===== config.mk =====
export PLATFORM = asap7
export DESIGN_NAME = tmr_fault_monitor
export DESIGN_NICKNAME = d
export VERILOG_FILES = /design/src/rtl/tmr_fault_monitor.sv
export SDC_FILE = /design/constraint.sdc
export NUM_CORES = 1
export LEC_CHECK = 0
export ABC_CLOCK_PERIOD_IN_PS = 2330
export BUFFER_PORTS_ARGS = -buffer_cell BUFx2_ASAP7_75t_R
export CAP_MARGIN = 10
export CORE_MARGIN = 1
export CORE_UTILIZATION = 25
export CORNER = WC
export DETAILED_ROUTE_END_ITERATION = 10
export MAX_ROUTING_LAYER = M5
export SYNTH_ARGS = -nofsm -noshare
export SYNTH_HDL_FRONTEND = slang
export SYNTH_HIERARCHICAL = 1
export SYNTH_MINIMUM_KEEP_SIZE = 0
export SYNTH_SLANG_ARGS = --single-unit

===== constraint.sdc =====
# times in ps, capacitances in fF
create_clock -name clk -period 2330 [get_ports clk]
set_input_delay 466 -clock clk [delete_from_list [all_inputs] [get_ports clk]]
set_output_delay 466 -clock clk [all_outputs]
set_load 1 [all_outputs]

===== src/rtl/tmr_fault_monitor.sv =====
// TMR voter back end: registered valid/ready output stage, windowed disagreement accounting, health FSM.
// Optional feature: define TMR_HOLD_LAST_GOOD_EN to repair unresolved words with their last good value.

`ifdef TMR_HOLD_LAST_GOOD_EN
module tmr_word_lane #(
  parameter int VEC_W = 16
) (
  input  logic             clk,
  input  logic             rst_n,
  input  logic             load,
  input  logic             err,
  input  logic [VEC_W-1:0] din,
  output logic [VEC_W-1:0] dout
);
  logic [VEC_W-1:0] store;

  always_ff @(posedge clk or negedge rst_n)
    if (!rst_n)            store <= '0;
    else if (load && !err) store <= din;

  assign dout = err ? store : din;
endmodule
`endif

module tmr_fault_monitor #(
  parameter int WINDOW         = 256,
  parameter int DEGRADE_THRESH = 4,
  parameter int FAULT_THRESH   = 16
) (
  input  logic                   clk,
  input  logic                   rst_n,
  input  logic                   in_valid,
  output logic                   in_ready,
  input  logic [11:0][15:0]      voted,
  input  logic [11:0]            error_flags,
  output logic                   out_valid,
  input  logic                   out_ready,
  output logic [11:0][15:0]      out_data,
  output logic [11:0]            out_err_mask,
  output logic [1:0]             health,
  output logic [7:0]             err_count,
  output logic                   fault_irq,
  input  logic                   clear_fault
);
  localparam int NUM_LANES = 12;
  localparam int VEC_W     = 16;
  localparam int WW        = $clog2(WINDOW);

  typedef enum logic [1:0] {NORMAL = 2'b00, DEGRADED = 2'b01, FAULT = 2'b10} state_t;

  typedef struct packed {
    logic [NUM_LANES-1:0][VEC_W-1:0] data;
    logic [NUM_LANES-1:0]            mask;
  } rsp_t;

  state_t                          state, state_nxt;
  logic [WW-1:0]                   win_cnt, win_nxt;
  logic [7:0]                      cnt_nxt, acc_next;
  logic [8:0]                      sum;
  logic [3:0]                      n_err;
  logic                            win_end, accept;
  logic [NUM_LANES-1:0][VEC_W-1:0] fwd_data;
  rsp_t                            rsp_q;

  assign in_ready     = !out_valid || out_ready;
  assign accept       = in_valid && in_ready;
  assign out_data     = rsp_q.data;
  assign out_err_mask = rsp_q.mask;
  assign health       = state;

`ifdef TMR_HOLD_LAST_GOOD_EN
  for (genvar i = 0; i < NUM_LANES; i++) begin : g_lane
    tmr_word_lane #(.VEC_W(VEC_W)) u_lane (
      .clk  (clk),
      .rst_n(rst_n),
      .load (accept),
      .err  (error_flags[i]),
      .din  (voted[i]),
      .dout (fwd_data[i])
    );
  end
`else
  assign fwd_data = voted;
`endif

  always_ff @(posedge clk or negedge rst_n)
    if (!rst_n) begin
      out_valid <= 1'b0;
      rsp_q     <= '0;
    end else if (accept) begin
      out_valid  <= 1'b1;
      rsp_q.data <= fwd_data;
      rsp_q.mask <= error_flags;
    end else if (out_ready) begin
      out_valid <= 1'b0;
    end

  always_ff @(posedge clk or negedge rst_n)
    if (!rst_n) begin
      state     <= NORMAL;
      err_count <= '0;
      win_cnt   <= '0;
      fault_irq <= 1'b0;
    end else begin
      state     <= state_nxt;
      err_count <= cnt_nxt;
      win_cnt   <= win_nxt;
      fault_irq <= (state_nxt == FAULT) && (state != FAULT);
    end

  always_comb begin
    state_nxt = state;
    cnt_nxt   = err_count;
    win_nxt   = win_cnt;
    n_err     = '0;
    for (int i = 0; i < NUM_LANES; i++) n_err = n_err + 4'(error_flags[i]);
    sum      = {1'b0, err_count} + 9'(n_err);
    acc_next = sum[8] ? 8'hFF : sum[7:0];
    win_end  = (win_cnt == WW'(WINDOW - 1));

    // clear has priority over counting a coincident sample
    if (clear_fault) begin
      if (state == FAULT) state_nxt = NORMAL;
      cnt_nxt = '0;
      win_nxt = '0;
    end else if (accept && state != FAULT) begin
      if (win_end) begin
        cnt_nxt = '0;
        win_nxt = '0;
      end else begin
        cnt_nxt = acc_next;
        win_nxt = win_cnt + 1'b1;
      end
      if (acc_next >= 8'(FAULT_THRESH))
        state_nxt = FAULT;
      else if (state == NORMAL && acc_next >= 8'(DEGRADE_THRESH))
        state_nxt = DEGRADED;
      else if (state == DEGRADED && win_end && acc_next < 8'(DEGRADE_THRESH))
        state_nxt = NORMAL;
    end
  end
endmodule


* After elaboration in Yosys (flattened, before gate mapping)
Index checks and enable logic that the tools add are counted.
** Word-level totals
- Flip-flop bits (word level) :: 224
- Input port bits :: 209
- Output and inout bits :: 217
- Word-level logic and storage cells :: 65
** Operators by class
- Add/sub/neg operators :: 13
- $lt $le $gt $ge :: 3
- Equality and inequality tests :: 5
- Muxes and demuxes :: 15
- Reduce and logical (&&, ||, !) cells :: 11
** Operators by type and width (number)
- two-way mux 8 bit :: 7
- adder 4 x 1 -> 4 bit :: 8
- two-way mux 2 bit :: 6
- adder 8 x 4 -> 9 bit :: 1
- adder 8 x 1 -> 8 bit, second input constant :: 1
- equality test 8 bit, second input constant :: 1
- >= comparator 8 x 3 -> 1 bit, second input constant :: 1
- >= comparator 8 x 5 -> 1 bit, second input constant :: 1
- < comparator 8 x 3 -> 1 bit, second input constant :: 1
- logical AND 1 bit :: 6
- adder 3 x 1 -> 4 bit :: 1
- equality test 2 bit, second input constant :: 2
- nonzero test 2 bit :: 2
- adder 2 x 1 -> 3 bit :: 1
- adder 1 x 1 -> 2 bit :: 1
- equality test 2 x 1 -> 1 bit, second input constant :: 1
- logical NOT 2 bit :: 1
- two-way mux 1 bit :: 2
- inequality test 2 bit, second input constant :: 1
- logical NOT 1 bit :: 1
- logical OR 1 bit :: 1

* Longest topological paths before layout
Gate-level depths: netlist (run 1).
- Depth in word-level cells :: 22
- Depth in mapped cells :: 16
- Mapped depth without buffers :: 16

* Least setup slack after synthesis (run 1)
Ideal clock, no wire load.
- Kind :: input-to-reg
- From :: input error_flags[1]
- To :: register state[0] (netlist: health[0])
- Setup time :: 35.4 ps
- Arrival time :: 1266.4 ps
- Required time :: 2294.6 ps
- Setup slack :: 1028.2 ps
- Stages on the path :: 14
- Buffers on the path :: 0
- Cell sequence :: FAx1 FAx1 INVx1 FAx1 FAx1 INVx1 FAx1 FAx1 INVx1 MAJx2 OA211x2 XNOR2x1 AND4x2 AO221x2
** On the way
- Cells in the longest elaborated chain, start to end :: 20
- Elaborated cells between the ends (all ways) :: 23
- Those cells by class :: add/sub (12); order compare (3); mux (6); reduce/logical (2)
** Ends and longest elaborated chain
- from (decl) :: RTL line 35 : input logic [11:0] error_flags,
- adder 1 x 1 -> 2 bit * :: RTL line 116 : for (int i = 0; i < NUM_LANES; i++) n_err = n_err + 4'(error_flags[i]);
- adder 2 x 1 -> 3 bit * :: RTL line 116
- adder 3 x 1 -> 4 bit * :: RTL line 116
- adder 4 x 1 -> 4 bit * (8 in a row) :: RTL line 116
- adder 8 x 4 -> 9 bit * :: RTL line 117 : sum = {1'b0, err_count} + 9'(n_err);
- two-way mux 8 bit * :: RTL line 118 : acc_next = sum[8] ? 8'hFF : sum[7:0];
- < comparator 8 x 3 -> 1 bit :: RTL line 138 : else if (state == DEGRADED && win_end && acc_next < 8'(DEGRADE_THRESH))
- logical AND 1 bit :: RTL line 138
- two-way mux 2 bit :: RTL line 138
- two-way mux 2 bit :: RTL line 136 : else if (state == NORMAL && acc_next >= 8'(DEGRADE_THRESH))
- two-way mux 2 bit * :: RTL line 134 : if (acc_next >= 8'(FAULT_THRESH))
- two-way mux 2 bit * :: RTL line 126 : end else if (accept && state != FAULT) begin
- two-way mux 2 bit * :: RTL line 122 : if (clear_fault) begin
- via state_nxt[0] :: RTL line 56 : state_t state, state_nxt;
- to (signal assigned) :: RTL line 105 : state <= state_nxt;
- to (decl) :: RTL line 56
Mark *: on every way through the listed nets, which the timed path passes. The rest lies on a longest branch.
A chain may end at the register's enable or synchronous reset.

* Final worst setup path (run 1)
Same ends and word-level chain as after synthesis.

==> results_dict.tcl, run 1 <==
set metrics [dict create \
    antenna_left 0 \
    setup_viol 0 \
    slowest_stage "FAx1" \
    initial_core_util_pct 25.3 \
    hold_class "register to register" \
    die_h_um 26.5 \
    cts_resized 0 \
    synth.avg_cell_area_um2 0.142 \
    dieArea_um2 701 \
    vias 11919 \
    die_x_um 26.5 \
    wl_um 4170 \
    setup_slack_ps 1048 \
    required_ps 2413 \
    grt_max_degree 87 \
    finClkSkew_ps 8.96 \
    cts_max_path_buffers 3 \
    core_um2 593 \
    area_growth_pct 31.9 \
    insertion_delay_ps 117 \
    relSlewSlack_pct 27.9 \
    num_rows 90 \
    finalCriticalPeriod_ps 1282 \
    numCtsBuffers 15 \
    cp-start-kind "input port" \
    avgViaCountPerCell 6.46 \
    p_sw_mw 0.0751 \
    clock.fmax_mhz 780 \
    max_stage_delay_ps 129 \
    postCtsHoldBufs 0 \
    dpl_worst_slack_ps 916 \
    synth-seq-cells 224 \
    synthArstFlopShare_pct 100 \
    p_leak_nw 1780 \
    ys_seq_area_share_pct 56.7 \
    power_frac_seq_pct 38.0 \
    dr.pass1.iters 4 \
    ys_types 35 \
    p_comb_share_pct 32.7 \
    intPower_mw 0.161 \
    hpwl_um 3090 \
    cpMostUsedCell "FAx1" \
    clock_sinks 224 \
    wire_per_inst_um 2.26 \
    synth_flop_cell "DFFASRHQNx1" \
    ios 426 \
    overflow 0 \
    swShare_pct 31.6 \
    powerDensity_mw_per_mm2 1200 \
    grt_pass1_wl_um 6250 \
    layout-drive-gt1-share_pct 30.7 \
    rsz0062_at_grt "no" \
    htree_levels 1 \
    grt_pass1_vias 11111 \
    setup_tns_ps 0 \
    hold_viol 0 \
    drv_cap 0 \
    pwr-share-clk_pct 29.3 \
    cts_tree "done" \
    antennaDiodeCount 0 \
    fin_nets 1875 \
    crit_chain "BUFx2, FAx1, FAx1, INVx1, FAx1, FAx1, INVx1, FAx1, FAx1, INVx1, MAJx2, OA211x2, XNOR2x1, AND4x2, AO221x2" \
    io_buffers 425 \
    tightest_slew_ps 231 \
    routabilityCongestion 0.617 \
    dpl_cell_area_um2 192 \
    cts_root_buf "BUFx8" \
    first_iter_violations 392 \
    syn_inst 1054 \
    cp.arrival_ps 1366 \
    holdWs_ps 102 \
    critPathCaptureType "register" \
    irDropWorstVdd_mv 0.451 \
    grt_usage_pct 8.94 \
    syn_area_um2 150 \
    fin_util_pct 33.3 \
    fillers 2825 \
    fin_crit_sh_pct 55.0 \
    ys.warnings.count 32 \
    path_class "input port to register" \
    critPathMaxFanout 4 \
    clkTransAtPathRegs_ps 20 \
    route.detailed.drc 0 \
    slew_violations 0 \
    cts_setup_buffers 0 \
    status "finished clean" \
    design_area_um2 198 \
]
-- critical path, delay by kind of cell --
family / cells / cell delay (ps)
adders and majority gates: 7 / 584
xor gates and xnor gates: 1 / 25
AOI/OAI and AO/OA: 2 / 110
and+or+nand+nor: 1 / 68
buffers and inverters: 4 / 111
-- worst paths after layout --
path / start / end / slack (ps) / depth (start not counted)
min in group asynchronous: rst_n / out_data[181]$_DFFE_PN0P_ / 368 / 1
setup reg to reg: err_count[0]$_DFFE_PN0P_ / health[0]$_DFF_PN0_ / 1458 / 13
hold reg to reg: out_data[161]$_DFFE_PN0P_ / out_data[161]$_DFFE_PN0P_ / 102 / 2
setup / recovery: error_flags[1] / health[0]$_DFF_PN0_ / 1048 / 15
hold / removal: out_data[161]$_DFFE_PN0P_ / out_data[161]$_DFFE_PN0P_ / 102 / 2
max in group asynchronous: rst_n / out_data[67]$_DFFE_PN0P_ / 1605 / 3
-- Yosys cell counts, types with 5 or more instances --
master | number | area (µm²)
NAND2x1 | 7 | 0.612
INVx1 | 234 | 10.2
AO21x1 | 215 | 18.8
AND3x1 | 207 | 18.1
BUFx2 | 71 | 5.18
OR2x2 | 9 | 0.787
XOR2x2 | 5 | 0.802
OA21x2 | 10 | 1.02
AND2x2 | 10 | 0.875
FAx1 | 8 | 1.63
OR3x1 | 7 | 0.612
DFFASRHQNx1 | 224 | 84.9
-- power groups by stage --
| stage | Combinational [mW] | Clock (mW) | Sequential [mW] |
|---|---|---|---|
| 2_1_floorplan | 0.0525 | 0 | 0.0911 |
| 3_3_place_gp | 0.0776 | 0 | 0.0918 |
| 3_5_place_dp | 0.0781 | 0 | 0.0918 |
| 4_1_cts | 0.0784 | 0.0712 | 0.0905 |
| 5_1_grt | 0.0822 | 0.0741 | 0.0910 |
| 6_report | 0.0779 | 0.0697 | 0.0904 |
-- metal layers --
metal / up-vias / track usage [%] / routed length, µm
M1: 4319 / - / -
M2: 6477 / 14.1 / 1410
M3: 770 / 13.8 / 1990
M4: 353 / 2.29 / 397
M5: 0 / 3.51 / 379
M6: 0 / - / 0
M7: - / - / 0
-- through the flow --
| step | instances | total power, mW |
|---|---|---|
| after floorplan | 1277 | 0.144 |
| after global placement | 1821 | 0.169 |
| after detailed placement | 1821 | 0.170 |
| after CTS | 1846 | 0.240 |
| after global routing | 1846 | 0.247 |
| final | 1846 | 0.238 |
-- area by class of cell --
class | instances | area, µm² | area share, %
tap | 180 | 5.25 | 2.66
clock buffer | 20 | 5.28 | 2.67
multi-input combinational | 522 | 49.3 | 24.9
clock inverter | 5 | 0.408 | 0.207
tie | 224 | 9.80 | 4.96
inverter | 234 | 10.2 | 5.18
sequential | 224 | 84.9 | 43.0
timing repair buffer | 437 | 32.4 | 16.4
-- cell usage in the layout (no fill, tap or decap), drive strengths merged --
master	count
OR4	3
OA211	4
BUF	457
TIEHI	224
INV	239
AO21	215
XOR2	6
MAJ	2
NAND2	7
AO32	3
AND3	207
OA21	10
OAI21	4
NOR3	2
XNOR2	7
OAI22	1
AND2	10
AO221	1
OR3	7
OA22	1
AOI211	2
AND5	1
NOR2	3
AND4	2
DFFASRHQN	224
AO211	2
OR2	10
OR5	1
FA	8
AOI21	3
-- logic make-up after synthesis --
kind of cell	Yosys count	synth area share, %
buffers and inverters	307	10.4
XOR/XNOR	13	1.43
adder cells (fa/ha/maj)	10	1.27
AND/OR/NAND/NOR	253	15.0
flip-flops	224	56.7
other	1	0.0292
AO/OA/AOI/OAI	246	15.2
-- sequential cells by signal (all words and copies together) (netlist names) --
| signal | flops |
|---|---|
| out_data | 192 |
| out_err_mask | 12 |
| err_count | 8 |
| win_cnt | 8 |
| health | 2 |
| fault_irq | 1 |
| out_valid | 1 |
No activity file was read; power rests on OpenSTA's default activity.
==> run 2: changes to the inputs <==
--- a/config.mk
+++ b/config.mk
@@ -5,7 +5,7 @@
 export SDC_FILE = /design/constraint.sdc
 export NUM_CORES = 1
 export LEC_CHECK = 0
-export ABC_CLOCK_PERIOD_IN_PS = 2330
+export ABC_CLOCK_PERIOD_IN_PS = 1272
 export BUFFER_PORTS_ARGS = -buffer_cell BUFx2_ASAP7_75t_R
 export CAP_MARGIN = 10
 export CORE_MARGIN = 1
==> constraint.sdc (replaced) <==
# times in ps, capacitances in fF
create_clock -name clk -period 1272 [get_ports clk]
set_input_delay 254.4 -clock clk [delete_from_list [all_inputs] [get_ports clk]]
set_output_delay 254.4 -clock clk [all_outputs]
set_load 1 [all_outputs]
==> results_dict.tcl, run 2 (synthesis gave the netlist of run 1 again) <==
set metrics [dict create \
    status "finished clean" \
    crit_buf_inv 4 \
    final_common_cell "BUFx2" \
    p_leak_nw 1790 \
    rsz0062_at_grt "no" \
    slew_violations 0 \
    ios 426 \
    routed-wl-m4_um 402 \
    grt_pass1_wl_um 6340 \
    fin_nets 1876 \
    layout-drive-gt1-share_pct 30.9 \
    critPathMaxFanout 4 \
    final_cells 1849 \
    area_growth_pct 32.4 \
    relSlewSlack_pct 25.7 \
    vias 11955 \
    overflow 0 \
    grt_max_degree 84 \
    holdWs_ps 102 \
    cts_max_path_buffers 3 \
    total_power_mw 0.445 \
    path_class "input port to register" \
    setup_tns_ps 0 \
    cp.arrival_ps 1156 \
    htree_levels 1 \
    wire_per_inst_um 2.27 \
    io_buffers 425 \
    critPathCaptureType "register" \
    tightest_slew_ps 238 \
    irDropWorstVdd_mv 0.717 \
    cts_setup_buffers 0 \
    finalCriticalPeriod_ps 1071 \
    finClkSkew_ps 11.9 \
    routedLengthm2_um 1440 \
    dr.pass1.iters 4 \
    fin_util_pct 33.4 \
    required_ps 1356 \
    num_rows 90 \
    core_um2 593 \
    grt_pass1_vias 11272 \
    dpl_cell_area_um2 192 \
    slowest_stage "FAx1" \
    drv_cap 0 \
    design_area_um2 198 \
    wl_m3_um 1990 \
    cts_root_buf "BUFx8" \
    hold_class "register to register" \
    dieArea_um2 701 \
    antennaDiodeCount 0 \
    layout_common_cells "BUFx2, INVx1, DFFASRHQNx1, TIEHIx1, AO21x1" \
    die_h_um 26.5 \
    max_stage_delay_ps 133 \
    hpwl_um 3110 \
    powerDensity_mw_per_mm2 2240 \
    wl_um 4200 \
    numCtsBuffers 16 \
    hold_viol 0 \
    avgViaCountPerCell 6.47 \
    cts_resized 0 \
    setup_viol 0 \
    routabilityCongestion 0.622 \
    postCtsHoldBufs 0 \
    antenna_left 0 \
    cpMostUsedCell "FAx1" \
    crit_chain "BUFx2, FAx1, FAx1, INVx1, FAx1, FAx1, INVx1, FAx1, FAx1, INVx1, MAJx2, OA211x2, XNOR2x1, AND4x2, AO221x2" \
    insertion_delay_ps 121 \
    setup_slack_ps 201 \
    clkTransAtPathRegs_ps 21 \
    fin_crit_sh_pct 84.2 \
    largest_reg_flops 192 \
    grt_usage_pct 9.07 \
    crit_family "adder cells" \
    clock.fmax_mhz 933 \
    die_x_um 26.5 \
    dpl_worst_slack_ps 77.3 \
    clock_sinks 224 \
    initial_core_util_pct 25.3 \
    cp-start-kind "input port" \
    cts_tree "done" \
    route.detailed.drc 0 \
    dr.max_layer_used "M5" \
    dpl.cell_count 1821 \
    first_iter_violations 315 \
]
run 2: changes by cell type in the layout (fill, tap and decap cells not counted), sizes merged:
cell	change
BUF	+1
INV	+2
run 2: worst min-delay path, cell delays in order, from the launching register on:
cell and delay [ps]:
DFFASRHQNx1 77, INVx1 16, AO21x1 31
run 2: final cells by class:
cell class              count  area, µm²
inverters                 234       10.2
fillers                  2827        395
flip-flops and latches    224       84.9
tie cells                 224       9.80
clock buffers              21       5.70
well taps                 180       5.25
multi-input cells         522       49.3
clock inverters             7      0.656
repair buffers            437       32.6
run 2: path summary, 6_finish.rpt:
kind,startpoint,to,slack [ps],cells past startpoint
max in group asynchronous,rst_n,win_cnt[7]$_DFFE_PN0P_,915,2
worst max-delay path,error_flags[1],health[0]$_DFF_PN0_,201,15
worst min-delay path,out_data[1]$_DFFE_PN0P_,out_data[1]$_DFFE_PN0P_,102,2
worst max register to register,err_count[0]$_DFFE_PN0P_,health[0]$_DFF_PN0_,404,13
min in group asynchronous,rst_n,out_data[0]$_DFFE_PN0P_,153,1
worst min register to register,out_data[1]$_DFFE_PN0P_,out_data[1]$_DFFE_PN0P_,102,2
run 2: layer usage:
layer  vias to the layer above  track usage [%]
M7                           -                -
M6                           0                -
M5                           0             3.40
M4                         344             2.22
M3                         838             14.0
M2                        6448             14.6
M1                        4325                -
run 2: where the power goes:
group / switching (mW) / total, mW / internal [mW]
sequential: 0.00827 / 0.165 / 0.156
clock: 0.0623 / 0.138 / 0.0758
combinational: 0.0707 / 0.142 / 0.0698
total: 0.141 / 0.445 / 0.302
==> run 3: changes to the inputs <==
--- a/config.mk
+++ b/config.mk
@@ -5,7 +5,7 @@
 export SDC_FILE = /design/constraint.sdc
 export NUM_CORES = 1
 export LEC_CHECK = 0
-export ABC_CLOCK_PERIOD_IN_PS = 1272
+export ABC_CLOCK_PERIOD_IN_PS = 860
 export BUFFER_PORTS_ARGS = -buffer_cell BUFx2_ASAP7_75t_R
 export CAP_MARGIN = 10
 export CORE_MARGIN = 1
==> constraint.sdc (replaced) <==
# times in ps, capacitances in fF
create_clock -name clk -period 860 [get_ports clk]
set_input_delay 172 -clock clk [delete_from_list [all_inputs] [get_ports clk]]
set_output_delay 172 -clock clk [all_outputs]
set_load 1 [all_outputs]
==> results_dict.tcl, run 3 (synthesis gave the netlist of run 1 again) <==
set metrics [dict create \
    status "finished with violations" \
    failed_checks "setup timing" \
    layout_common_cells "BUFx2, INVx1, DFFASRHQNx1, TIEHIx1, AO21x1" \
    wl_um 4100 \
    setup_viol 8 \
    initial_core_util_pct 25.3 \
    die_x_um 26.5 \
    dieArea_um2 701 \
    cp-start-kind "input port" \
    largest_reg_flops 192 \
    routabilityCongestion 0.603 \
    antennaDiodeCount 0 \
    htree_levels 1 \
    design_area_um2 200 \
    grt_max_degree 85 \
    fin_nets 1894 \
    slew_violations 0 \
    final_common_cell "BUFx2" \
    critPathCaptureType "register" \
    critPathMaxFanout 4 \
    setup_slack_ps -35.1 \
    cts_tree "done" \
    ios 426 \
    total_power_mw 0.651 \
    irDropWorstVdd_mv 1.21 \
    cpMostUsedCell "FAx1" \
    p_leak_nw 1820 \
    setup_tns_ps -137 \
    clock_sinks 224 \
    num_rows 90 \
    cts_max_path_buffers 3 \
    cp.arrival_ps 980 \
    route.detailed.drc 0 \
    final_cells 1864 \
    rsz0062_at_grt "yes" \
    path_class "input port to register" \
    dpl_cell_area_um2 193 \
    insertion_delay_ps 121 \
    r2r_slack_ps 35 \
    required_ps 945 \
    fillers 2825 \
    holdWs_ps 59.8 \
    fin_crit_sh_pct 104 \
    drv_cap 0 \
    grt_pass1_wl_um 6160 \
    rr_startpoint "err_count[0]$_DFFE_PN0P_" \
    dr.pass1.iters 2 \
    grt_pass1_vias 11111 \
    tightest_slew_ps 249 \
    hold_viol 0 \
    max_stage_delay_ps 112 \
    hpwl_um 3050 \
    overflow 0 \
    clkTransAtPathRegs_ps 22 \
    dpl.cell_count 1837 \
    fin_util_pct 33.7 \
    avgViaCountPerCell 6.42 \
    layout-drive-gt1-share_pct 31.7 \
    core_um2 593 \
    vias 11963 \
    wire_per_inst_um 2.20 \
    finClkSkew_ps 12.4 \
    clock.fmax_mhz 1120 \
    relSlewSlack_pct 22.3 \
    area_growth_pct 33.3 \
    die_h_um 26.5 \
    rr_endpoint "health[0]$_DFF_PN0_" \
    antenna_left 0 \
    dpl_worst_slack_ps -170 \
    crit_chain "BUFx12f, FAx1, BUFx3, FAx1, INVx1, FAx1, FAx1, INVx1, FAx1, FAx1, INVx1, MAJx2, OA211x2, XNOR2x1, AND4x2, AO221x2" \
    hold_class "input port to asynchronous set/reset pin" \
    numCtsBuffers 15 \
    finalCriticalPeriod_ps 895 \
    io_buffers 425 \
    powerDensity_mw_per_mm2 3260 \
    cts_root_buf "BUFx8" \
    critPathCapture "health[0]$_DFF_PN0_" \
    slowest_stage "FAx1" \
    r2r_cells 13 \
    crit_start "error_flags[1]" \
    first_iter_violations 226 \
    grt_usage_pct 8.78 \
]
[run 3: cell count changes in the layout (fill, tap and decap cells not counted), sizes merged]
cell | previous run | this run
BUF | 458 | 477
INV | 241 | 237
[run 3: cell type report]
cell class	count	area [µm²]	area share [%]
Sequential cell	224	84.9	42.5
Multi-Input combinational cell	522	49.3	24.7
Timing Repair Buffer	456	34.4	17.2
Inverter	234	10.3	5.15
Tie cell	224	9.80	4.91
Clock buffer	21	5.45	2.73
Tap cell	180	5.25	2.63
Clock inverter	3	0.321	0.161
[run 3: how the worst min path moves through the flow]
| stage | slack, ps | depth (start not counted) | end |
|---|---|---|---|
| after global routing | 55 | 1 | out_data[84]$_DFFE_PN0P_ |
| after floorplan | 99 | 1 | err_count[6]$_DFFE_PN0P_ |
| after CTS | 69 | 1 | out_data[86]$_DFFE_PN0P_ |
| after global placement | 102 | 2 | out_data[31]$_DFFE_PN0P_ |
| after detailed placement | 102 | 2 | out_data[23]$_DFFE_PN0P_ |
| final | 60 | 1 | out_data[84]$_DFFE_PN0P_ |
[run 3: power breakdown]
part           internal (mW)  total [mW]  switching (mW)  leakage, nW
combinational          0.110       0.217           0.106         1180
sequential             0.231       0.244          0.0122          515
clock                  0.105       0.189          0.0844          121
total                  0.446       0.651           0.203         1820
[run 3: timing repair]
| item | CTS | global route |
|---|---|---|
| endpoints found under the setup margin | 6 | 11 |
| hold buffers | 0 | 0 |
| pin swaps | 2 | 4 |
| gates resized for setup | 18 | 1 |
| setup buffers | 3 | 0 |
[run 3: critical path: cells and delay by family]
family,cells,cell delay [ps]
AOI/OAI and AO/OA,2,101
xor gates and xnor gates,1,24
and+or+nand+nor,1,61
buffers and inverters,5,139
adders and majority gates,7,481
[run 3: layer usage]
metal | part of all wire, % | wire length [µm] | GRT usage [%] | vias up
M6 | 0 | 0 | - | 0
M2 | 34 | 1390 | 14.0 | 6459
M4 | 10 | 415 | 2.42 | 340
M5 | 8.4 | 346 | 3.25 | 0
M7 | 0 | 0 | - | -
M1 | - | - | - | 4357
M3 | 47 | 1940 | 13.5 | 807
